===== src/rtl/seq_divider_pkg.sv =====
// Shared types and defaults for the sequential restoring divider.
// State encodings are fixed so waveforms and debug taps stay stable.
package seq_divider_pkg;

    localparam int DW_DEF = 8;
    localparam int VW_DEF = 4;

    typedef enum logic [1:0] {
        IDLE = 2'd0,
        RUN  = 2'd1,
        DONE = 2'd2
    } state_t;

endpackage


===== src/rtl/seq_divider_sub_borrow.sv =====
// Ripple subtractor a - b built from full-adder cells (b inverted, carry-in 1).
// Latency: combinational.
// Backpressure: none; pure datapath.
module fulladder (
    input  logic a,
    input  logic b,
    input  logic ci,
    output logic s,
    output logic co
);

    assign s  = a ^ b ^ ci;
    assign co = (a & b) | (a & ci) | (b & ci);

endmodule

// Parameterised W-bit subtractor; borrow is the inverted carry-out of the chain.
// Latency: combinational, W full-adder ripple.
// Backpressure: none; pure datapath.
module sub_borrow #(
    parameter int W = 5
) (
    input  logic [W-1:0] a,
    input  logic [W-1:0] b,
    output logic [W-1:0] diff,
    output logic         borrow
);

    logic [W:0] carry;

    assign carry[0] = 1'b1;

    for (genvar i = 0; i < W; i++) begin : g_bit
        fulladder u_fa (
            .a  (a[i]),
            .b  (~b[i]),
            .ci (carry[i]),
            .s  (diff[i]),
            .co (carry[i+1])
        );
    end

    // Carry-out of a + ~b + 1 is set exactly when a >= b.
    assign borrow = ~carry[W];

endmodule


===== src/rtl/seq_divider.sv =====
// Sequential restoring divider: DW-bit dividend / VW-bit divisor, one quotient bit per clock.
// Latency: DW+1 cycles from accepted start to done; 1 cycle for divide-by-zero.
// Backpressure: start is honoured only while ready (IDLE or DONE); ignored while busy.
module seq_divider
    import seq_divider_pkg::*;
#(
    parameter int DW = DW_DEF,
    parameter int VW = VW_DEF
) (
    input  logic          clk,
    input  logic          rst,
    input  logic          start,
    input  logic [DW-1:0] dividend,
    input  logic [VW-1:0] divisor,
    output logic          ready,
    output logic          busy,
    output logic          done,
    output logic [DW-1:0] quotient,
    output logic [VW-1:0] remainder,
    output logic          dbz
);

    localparam int CW = (DW > 2) ? $clog2(DW) : 1;

    state_t        state, state_nxt;
    logic [VW:0]   pr;
    logic [VW:0]   pr_sh;
    logic [VW:0]   diff;
    logic [VW:0]   pr_step;
    logic          borrow;
    logic [DW-1:0] sh;
    logic [DW-1:0] sh_step;
    logic [VW-1:0] dv;
    logic [CW-1:0] cnt;
    logic          accept;
    logic          dv_zero;
    logic          last_step;

    assign accept    = start & ready;
    assign dv_zero   = (divisor == '0);
    assign last_step = (state == RUN) && (cnt == '0);

    // Shift the next dividend bit into the partial remainder, then trial-subtract.
    assign pr_sh = {pr[VW-1:0], sh[DW-1]};

    sub_borrow #(
        .W (VW + 1)
    ) u_sub (
        .a      (pr_sh),
        .b      ({1'b0, dv}),
        .diff   (diff),
        .borrow (borrow)
    );

    assign pr_step = borrow ? pr_sh : diff;
    assign sh_step = {sh[DW-2:0], ~borrow};

    always_ff @(posedge clk or posedge rst) begin
        if (rst) begin
            state <= IDLE;
        end else begin
            state <= state_nxt;
        end
    end

    always_comb begin
        state_nxt = state;
        ready     = 1'b0;
        busy      = 1'b0;
        done      = 1'b0;
        case (state)
            IDLE: begin
                ready = 1'b1;
                if (start) begin
                    state_nxt = dv_zero ? DONE : RUN;
                end
            end
            RUN: begin
                busy = 1'b1;
                if (cnt == '0) begin
                    state_nxt = DONE;
                end
            end
            DONE: begin
                ready = 1'b1;
                done  = 1'b1;
                if (start) begin
                    state_nxt = dv_zero ? DONE : RUN;
                end else begin
                    state_nxt = IDLE;
                end
            end
            default: begin
                state_nxt = IDLE;
            end
        endcase
    end

    // Working registers advance only in RUN; results load only on entry to DONE.
    always_ff @(posedge clk or posedge rst) begin
        if (rst) begin
            pr        <= '0;
            sh        <= '0;
            dv        <= '0;
            cnt       <= '0;
            quotient  <= '0;
            remainder <= '0;
            dbz       <= 1'b0;
        end else if (accept) begin
            pr  <= '0;
            sh  <= dividend;
            dv  <= divisor;
            cnt <= CW'(DW - 1);
            if (dv_zero) begin
                quotient  <= '1;
                remainder <= '0;
                dbz       <= 1'b1;
            end
        end else if (state == RUN) begin
            pr  <= pr_step;
            sh  <= sh_step;
            cnt <= cnt - 1'b1;
            if (last_step) begin
                quotient  <= sh_step;
                remainder <= pr_step[VW-1:0];
                dbz       <= 1'b0;
            end
        end
    end

endmodule

===== config.mk =====
export PLATFORM = asap7
export DESIGN_NAME = seq_divider
export DESIGN_NICKNAME = d
export VERILOG_FILES = /design/src/rtl/seq_divider_pkg.sv /design/src/rtl/seq_divider_sub_borrow.sv /design/src/rtl/seq_divider.sv
export SDC_FILE = /design/constraint.sdc
export NUM_CORES = 1
export LEC_CHECK = 0
export BUFFER_PORTS_ARGS = -buffer_cell BUFx2_ASAP7_75t_R
export CORE_UTILIZATION = 25
export CORNER = BC
export DETAILED_ROUTE_END_ITERATION = 12
export PLACE_DENSITY = 0.44
export SLEW_MARGIN = 30
export SYNTH_ARGS = -nofsm -noshare
export SYNTH_HDL_FRONTEND = slang
export SYNTH_SLANG_ARGS = --single-unit

===== constraint.sdc =====
# times in ps, capacitances in fF
create_clock -name clk -period 300 [get_ports clk]
set_clock_uncertainty 20 [all_clocks]
set_input_delay 30 -clock clk [delete_from_list [all_inputs] [get_ports clk]]
set_output_delay 30 -clock clk [all_outputs]
set_load 5 [all_outputs]

==> results of run 1 <==
[sequential cells by signal (all words and copies together), names as in the netlist]
register   count
cnt            3
dbz            1
quotient       8
state          2
remainder      4
pr             4
sh             8
dv             4
[cells in the mapped netlist (2+ instances only)]
cell type     n
AOI22x1       7
AND4x1        2
AO32x1        2
XNOR2x2       5
INVx3         2
AO21x1       21
OAI22x1       2
FAx1          2
OR2x2         5
OA21x2        7
DFFASRHQNx1  34
AND3x1        4
OA211x2       7
NOR2x1        4
BUFx2         6
INVx1        30
NAND2x1      11
AND2x2        5
OR3x1         5
[stage by stage]
| stage | area (um2) | setup WS, ps | hold slack (ps) | cells |
|---|---|---|---|---|
| 2_1_floorplan | 26.8 | 58.0 | 12.9 | 204 |
| 3_3_place_gp | 30.6 | 51.5 | 17.9 | 302 |
| 3_5_place_dp | 30.6 | 50.5 | 18.1 | 302 |
| 4_1_cts | 32.8 | 38.5 | 5.05 | 331 |
| 5_1_grt | 32.8 | 28.4 | 4.30 | 331 |
| 6_report | 32.8 | 39.7 | 5.75 | 331 |
[report_power, final]
group,internal (mW),total [mW],switching [mW],leakage (nW)
sequential,0.291,0.362,0.0702,4.03
clock,0.0392,0.0970,0.0577,0.419
combinational,0.292,0.582,0.291,10.7
[per-layer routing]
layer / global-route usage / wire length [um] / vias to the layer above
M1: - / - / 694
M2: 0.106 / 232 / 1005
M3: 0.0920 / 248 / 67
M4: 0.0152 / 27 / 17
M5: 0.0118 / 13 / 0
M6: 0 / 0 / 0
M7: 0 / 0 / -
[placed cells by master, fill, tap and decap left out, types with 2 or more instances in the layout]
cell type	netlist	routed
AND3x1	4	4
OA21x2	7	7
AO21x1	21	21
OR3x1	5	5
DFFASRHQNx1	34	34
OAI22x1	2	2
FAx1	2	2
OA211x2	7	7
AOI22x1	7	7
TIEHIx1	1	34
XNOR2x2	5	5
NAND2x1	11	11
AO32x1	2	2
NOR2x1	4	4
BUFx3	0	4
INVx3	2	3
AND2x2	5	5
OR2x2	5	5
INVx1	30	30
AND4x1	2	2
BUFx2	6	57
[layout make-up]
cell class | instances | area, um2 | area share
multi-input combinational | 95 | 10.0 | 0.306
inverter | 33 | 1.52 | 0.0462
tap | 72 | 2.10 | 0.0640
clock inverter | 1 | 0.0729 | 0.00222
tie | 34 | 1.49 | 0.0454
timing repair buffer | 56 | 4.14 | 0.126
sequential | 34 | 12.9 | 0.393
clock buffer | 6 | 0.539 | 0.0165
[cell families (layout without fill, tap and decap cells)]
logic type | after synthesis | in the layout | share of synthesized area
buf+inv | 41 | 96 | 0.0932
other cells | 1 | 34 | 0.00173
flops | 34 | 34 | 0.509
fa+ha+maj | 3 | 3 | 0.0213
compound gates | 49 | 49 | 0.208
simple gates | 38 | 38 | 0.135
xor+xnor | 5 | 5 | 0.0316
[worst max-delay path, delay by kind of cell, from the launching register on]
| family | cells | cell delay, ps |
|---|---|---|
| DFF | 1 | 61 |
| and+or+nand+nor | 1 | 19 |
| buffers and inverters | 4 | 87 |
[worst paths after layout]
| path | to | depth (start not counted) |
|---|---|---|
| worst max-delay path | busy | 5 |
| worst min-delay path | sh[1] | 4 |
| worst max register to register | remainder[3] | 10 |
| worst min register to register | quotient[4] | 1 |
| max in group asynchronous | cnt[1] | 4 |
| min in group asynchronous | quotient[2] | 4 |
==> flow_metrics.py, run 1 <==
metrics = {
    "run_status": {
        "status": "complete, no violations",
    },
    "timing": {
        "tns_ps": 0,
        "fmax_mhz": 3840,
        "report.final.hold_viol_count": 0,
        "fin_crit_sh": 0.868,
        "slew_viol_final": 0,
        "finalSetupViolCount": 0,
        "tightest_slew_ps": 81.2,
        "fin_crit_ps": 260,
        "rsz0062_at_grt": "false",
        "maxSlewHeadroom": 0.746,
    },
    "finish": {
        "nNetsFinal": 276,
        "area_delta_synth_final_pct": 29.4,
        "antenna_cells": 0,
        "drive_gt1_frac": 0.382,
        "final_core_util": 0.338,
        "fillers": 538,
    },
    "job": {
        "maxCapViolCount": 0,
    },
    "floorplanning": {
        "die_h_um": 12.1,
        "die_w_um": 12.1,
        "rows": 36,
        "die_area_um2": 146,
        "io_pins": 31,
        "initial_utilization": 0.261,
        "core_um2": 97.1,
    },
    "global_routing": {
        "grt_usage": 0.0462,
        "grt_pass1_wl_um": 861,
        "grt_pass1_vias": 1769,
        "grt_max_degree": 35,
        "grt-ovfl-total": 0,
    },
    "power": {
        "power.density_nw_per_um2": 31700,
        "finalPower_mw": 1.04,
        "ir_worst_vdd_uv": 5150,
        "p_leak_nw": 15.2,
    },
    "yosys": {
        "syn_area_per_cell_um2": 0.148,
        "synthArstFlopShare": 1.00,
        "yosysWarningCount": 1,
        "synthFlopType": "DFFASRHQNx1",
        "synthCells": 171,
        "yosysTopAreaCellShare": 0.509,
        "yosysSeqAreaShare": 0.509,
        "ys_ff_latch": 34,
        "netlist-cell-type-count": 29,
        "synth.cell_area_um2": 25.3,
        "synth_top_area_cell": "DFFASRHQNx1",
        "synth_area_leaders": "DFFASRHQNx1 51%, AO21x1 7.2%, INVx1 5.2%",
    },
    "route": {
        "wl_um": 522,
        "via_count": 1783,
        "drt_iter0_drc": 60,
        "drc": 0,
        "viasPerCell": 5.39,
        "drtPass1Iterations": 3,
        "wire_per_inst_um": 1.58,
        "detail-route-antenna-nets": 0,
    },
    "clocking": {
        "insertion_delay_ps": 38,
        "cts_setup_buffers": 0,
        "cts-hold-fix-buffers": 22,
        "cts_resized": 0,
        "path_clk_slew_ps": 25,
        "clock-sinks": 34,
        "h-tree-depth": 2,
        "clockBufferDepth": 2,
        "cts_root_buf": "BUFx2",
        "cts_buffers": 5,
        "cts_tree": "done",
    },
    "critical_path": {
        "cpMaxStageDelayCell": "DFFASRHQNx1",
        "worst_ep_arrival_time_ps": 210,
        "cpPeakStageDelay_ps": 61,
        "worst-path-max-fanout": 12,
        "critPathCaptureType": "primary output",
        "path_cells": "INVx2 > NAND2x1 > BUFx3 > INVx3 > BUFx2",
        "r2r-start": "sh[7]",
        "critPathLaunch": "state[0]",
        "crit_required_ps": 250,
        "rrSetupSlack_ps": 48,
        "path_class": "flop to primary output",
        "start_kind": "flop",
    },
    "worst_hold_path": {
        "hold_start": "dividend[1]",
        "worstHoldPathType": "primary input to flop",
    },
    "placed_design": {
        "port_buffers": 30,
        "place_hpwl_um": 368,
        "gp_routability_congestion": 0.492,
    },
}
Note: power is estimated with default switching activity, not from simulation.
==> run 2, diff against run 1 <==
Settings changed: PLACE_DENSITY 0.44 to 0.43, SYNTH_HIERARCHICAL set to 1, SYNTH_MINIMUM_KEEP_SIZE set to 0.
Clock period 300 ps to 280 ps, I/O delays scaled along.
==> flow_metrics.py, run 2 <==
metrics = {
    "finish": {
        "drive_gt1_frac": 0.435,
        "finalNonFillerCells": 361,
        "final_cell_mix": "60 x BUFx2, 35 x TIEHIx1, 34 x DFFASRHQNx1",
        "mostFrequentLayoutCell": "BUFx2",
        "reg_top3": "quotient x8, sh x8",
        "nNetsFinal": 304,
        "area_delta_synth_final_pct": 31.2,
        "final_core_util": 0.335,
        "antenna_cells": 0,
        "fillers": 567,
    },
    "critical_path": {
        "start_kind": "flop",
        "r2r-start": "dv[0]",
        "crit_required_ps": 294,
        "critPathLaunch": "dv[0]",
        "r2r_end": "pr[0]",
        "path_class": "flop to flop",
        "reg2regPathDepth": 17,
        "worst_ep_arrival_time_ps": 333,
        "rrSetupSlack_ps": -38,
        "critPathCaptureType": "flop",
        "worst-path-max-fanout": 5,
    },
    "clocking": {
        "clockBufferDepth": 2,
        "clock-sinks": 34,
        "insertion_delay_ps": 38,
        "cts_buffers": 5,
        "cts_root_buf": "BUFx2",
        "cts_tree": "done",
        "path_clk_slew_ps": 24,
        "h-tree-depth": 2,
    },
    "placed_design": {
        "dp_cells": 327,
        "post-place-ws_ps": -38.3,
        "gp_routability_congestion": 0.525,
        "port_buffers": 30,
        "place_hpwl_um": 372,
    },
    "yosys": {
        "synthCells": 190,
        "syn_area_per_cell_um2": 0.142,
        "synth.cell_area_um2": 27.0,
        "yosysWarningCount": 38,
    },
    "floorplanning": {
        "initial_utilization": 0.255,
        "die_h_um": 12.4,
        "rows": 38,
        "io_pins": 31,
        "core_um2": 106,
        "die_w_um": 12.4,
        "die_area_um2": 154,
    },
    "job": {
        "maxCapViolCount": 0,
    },
    "power": {
        "finalPower_mw": 1.22,
        "swShare": 0.415,
        "switching_power_mw": 0.506,
        "p_int_mw": 0.713,
        "p_comb_frac": 0.574,
        "p_leak_nw": 17.2,
        "p_clk_frac": 0.108,
        "seq_power_share": 0.318,
        "power.density_nw_per_um2": 34400,
        "ir_worst_vdd_uv": 6300,
    },
    "global_routing": {
        "grt_max_degree": 36,
        "grt_pass1_vias": 1833,
        "grt_usage": 0.0445,
        "grt-ovfl-total": 0,
        "grt_pass1_wl_um": 862,
    },
    "timing": {
        "fin_crit_sh": 1.14,
        "rsz0062_at_grt": "true",
        "report.final.hold_viol_count": 0,
        "tns_ps": -293,
        "fin_crit_ps": 318,
        "slew_viol_final": 0,
        "tightest_slew_ps": 82.9,
        "finalSetupViolCount": 10,
        "maxSlewHeadroom": 0.741,
        "fmax_mhz": 3140,
        "timing.final.ws_setup_ps": -38.5,
    },
    "worst_hold_path": {
        "hold_end": "sh[1]",
        "worstHoldPathType": "primary input to flop",
        "min_path_cells": 5,
        "hold_start": "dividend[1]",
    },
    "route": {
        "routed-wl-m4_um": 35,
        "drt_iter0_drc": 57,
        "wire_per_inst_um": 1.45,
        "wl_um": 523,
        "viasPerCell": 5.30,
        "m3_length_um": 238,
        "via_count": 1912,
        "detail-route-antenna-nets": 0,
        "drc": 0,
        "drtPass1Iterations": 4,
        "wl_m2_um": 236,
    },
    "run_status": {
        "failed_checks": "negative setup slack",
        "status": "finished, violations left",
    },
}
==> run 2: worst max-delay path by stage <==
stage	end	slack (ps)	cells past startpoint
6_report	pr[0]	-38	17
5_1_grt	pr[3]	-50	17
3_3_place_gp	pr[1]	-36	17
4_1_cts	pr[1]	-41	17
3_5_place_dp	pr[1]	-38	17
2_1_floorplan	pr[0]	-32	17
==> run 2: power groups by stage <==
stage / registers (mW) / clock network (mW) / logic (mW)
4_1_cts: 0.389 / 0.134 / 0.703
3_5_place_dp: 0.395 / 0 / 0.688
3_3_place_gp: 0.394 / 0 / 0.687
2_1_floorplan: 0.381 / 0 / 0.605
6_report: 0.388 / 0.132 / 0.700
5_1_grt: 0.395 / 0.140 / 0.735
==> run 2: worst max-delay path: stages, from the launching register on <==
cell         delay [ps]
DFFASRHQNx1          45
INVx1                13
INVx3                 7
FAx1                 23
INVx3                 8
FAx1                 22
INVx3                 8
FAx1                 22
INVx3                 8
FAx1                 22
INVx3                 8
FAx1                 22
INVx3                10
INVx4                 9
INVx4                 6
AND2x2               15
OR3x1                20
OA211x2              27
==> run 2: layout make-up <==
cell class	count	area, um2	share of cell area
clock buffers	8	0.846	0.0239
inverters	51	2.83	0.0799
multi-input cells	94	10.4	0.294
flip-flops and latches	34	12.9	0.364
well taps	76	2.22	0.0626
tie cells	36	1.57	0.0445
repair buffers	62	4.64	0.131
==> run 2: per-layer routing <==
layer	GRT usage	part of all wire	up-vias
M6	0	0	0
M4	0.0182	0.067	16
M5	0.0114	0.023	0
M3	0.0836	0.46	69
M7	0	0	-
M2	0.106	0.45	1088
M1	-	-	739
==> run 2: through the flow <==
step	instance area, um2	hold WS, ps
after floorplan	28.5	9.49
after global placement	32.6	17.8
after detailed placement	32.6	18.6
after CTS	35.3	1.54
after global routing	35.4	1.21
final	35.4	2.36
==> run 2: what timing repair did <==
| action | 4_1_cts | 5_1_grt |
|---|---|---|
| hold endpoints to repair | 47 | 0 |
| setup endpoints to repair | 9 | 10 |
| gates resized for setup | 1 | 0 |
| hold buffers | 24 | 0 |
| setup buffers | 1 | 1 |
==> run 3, diff against run 2 <==
Settings changed: PLACE_DENSITY 0.43 to 0.44, SYNTH_HIERARCHICAL 1 to not set, SYNTH_MINIMUM_KEEP_SIZE 0 to not set.
==> flow_metrics.py, run 3 (synthesis gave the netlist of run 1 again) <==
metrics = {
    "route": {
        "viasPerCell": 5.41,
        "detail-route-antenna-nets": 0,
        "wl_um": 524,
        "routed-wl-m4_um": 26,
        "top_layer": "M5",
        "drt_iter0_drc": 39,
        "drc": 0,
        "drtPass1Iterations": 4,
        "wl_m2_um": 232,
        "wire_per_inst_um": 1.58,
        "via_count": 1795,
        "m3_length_um": 250,
    },
    "critical_path": {
        "path_cells": "INVx2 > NAND2x1 > BUFx3 > INVx3 > BUFx2",
        "path_class": "flop to primary output",
        "critical_path.top_delay_family": "buffers and inverters",
        "critPathLaunch": "state[0]",
        "cpMaxStageDelayCell": "DFFASRHQNx1",
        "start_kind": "flop",
        "worst-path-max-fanout": 12,
        "crit_buf_inv": 4,
        "reg2regPathDepth": 10,
        "critPathCaptureType": "primary output",
        "rrSetupSlack_ps": 27,
        "r2r_end": "remainder[3]",
        "crit_required_ps": 232,
        "worst_ep_arrival_time_ps": 207,
        "cpPeakStageDelay_ps": 59,
        "r2r-start": "sh[7]",
    },
    "timing": {
        "tns_ps": 0,
        "report.final.hold_viol_count": 0,
        "maxSlewHeadroom": 0.674,
        "tightest_slew_ps": 104,
        "finalSetupViolCount": 0,
        "fmax_mhz": 3920,
        "rsz0062_at_grt": "false",
        "slew_viol_final": 0,
        "hold_slack_ps": 1.48,
        "fin_crit_ps": 255,
        "fin_crit_sh": 0.911,
    },
    "clocking": {
        "path_clk_slew_ps": 24,
        "cts_resized": 0,
        "cts_tree": "done",
        "clockBufferDepth": 2,
        "cts_root_buf": "BUFx2",
        "insertion_delay_ps": 38,
        "h-tree-depth": 2,
        "cts-hold-fix-buffers": 22,
        "clock-sinks": 34,
        "cts_buffers": 5,
        "cts_setup_buffers": 0,
    },
    "finish": {
        "final_core_util": 0.340,
        "area_delta_synth_final_pct": 30.3,
        "nNetsFinal": 276,
        "final_cell_mix": "58 x BUFx2, 34 x DFFASRHQNx1, 34 x TIEHIx1",
        "reg_top3": "quotient x8, sh x8",
        "antenna_cells": 0,
        "finalNonFillerCells": 332,
        "drive_gt1_frac": 0.385,
        "mostFrequentLayoutCell": "BUFx2",
    },
    "placed_design": {
        "gp_routability_congestion": 0.508,
        "port_buffers": 30,
        "dp_cells": 302,
        "place_hpwl_um": 375,
    },
    "floorplanning": {
        "io_pins": 31,
        "rows": 36,
        "initial_utilization": 0.261,
        "die_h_um": 12.1,
        "die_area_um2": 146,
        "die_w_um": 12.1,
        "core_um2": 97.1,
    },
    "power": {
        "power.density_nw_per_um2": 34500,
        "ir_worst_vdd_uv": 6330,
        "p_leak_nw": 15.4,
    },
    "global_routing": {
        "grt_pass1_wl_um": 860,
        "grt-ovfl-total": 0,
        "grt_usage": 0.0462,
        "grt_pass1_vias": 1726,
        "grt_max_degree": 20,
    },
    "job": {
        "maxCapViolCount": 0,
    },
    "worst_hold_path": {
        "worstHoldPathType": "primary input to async pin",
    },
    "run_status": {
        "status": "complete, no violations",
    },
}
-- run 3: cell types whose count changed in the layout (fill, tap and decap cells not counted), sizes merged, moves of 3 or more --
cell	delta
INV	-18
AO21	+9
AOI21	-6
BUF	-6
AO32	-5
AND2	-4
AOI22	+3
FA	-3
XNOR2	+3
-- run 3: where the power goes --
part	switching [mW]	internal [mW]	total [mW]
logic	0.311	0.312	0.624
clock network	0.0619	0.0685	0.130
registers	0.0743	0.312	0.387
-- run 3: layer usage --
layer / global-route usage / vias up
M1: - / 694
M2: 0.107 / 1015
M3: 0.0898 / 67
M4: 0.0168 / 19
M5: 0.0126 / 0
M6: 0 / 0
M7: 0 / -
-- run 3: tightest hold or removal path, stage by stage --
cell   delay [ps]
BUFx2          10
BUFx2          12
INVx1          39
-- run 3: how the worst max path moves through the flow --
stage               cells after the start      endpoint  slack, ps
finish                                  5          busy         25
global placement                       10  remainder[3]         32
floorplan                              10  remainder[3]         38
global route                           10  remainder[3]         15
CTS                                     5          busy         24
detailed placement                     10  remainder[3]         30
-- run 3: metrics by stage --
step                      setup WS, ps  area [um2]  total power [mW]
after global routing              14.9        33.0              1.19
after floorplan                   38.0        26.8             0.932
after global placement            31.6        30.6              1.01
after detailed placement          30.5        30.6              1.01
final                             24.8        33.0              1.14
after CTS                         23.5        33.0              1.15
-- run 3: area by class of cell --
class	count	area (um2)
multi-input combinational	95	10.0
sequential	34	12.9
tie	34	1.49
fill	500	64.1
inverter	33	1.52
timing repair buffer	56	4.14
clock buffer	8	0.846
tap	72	2.10
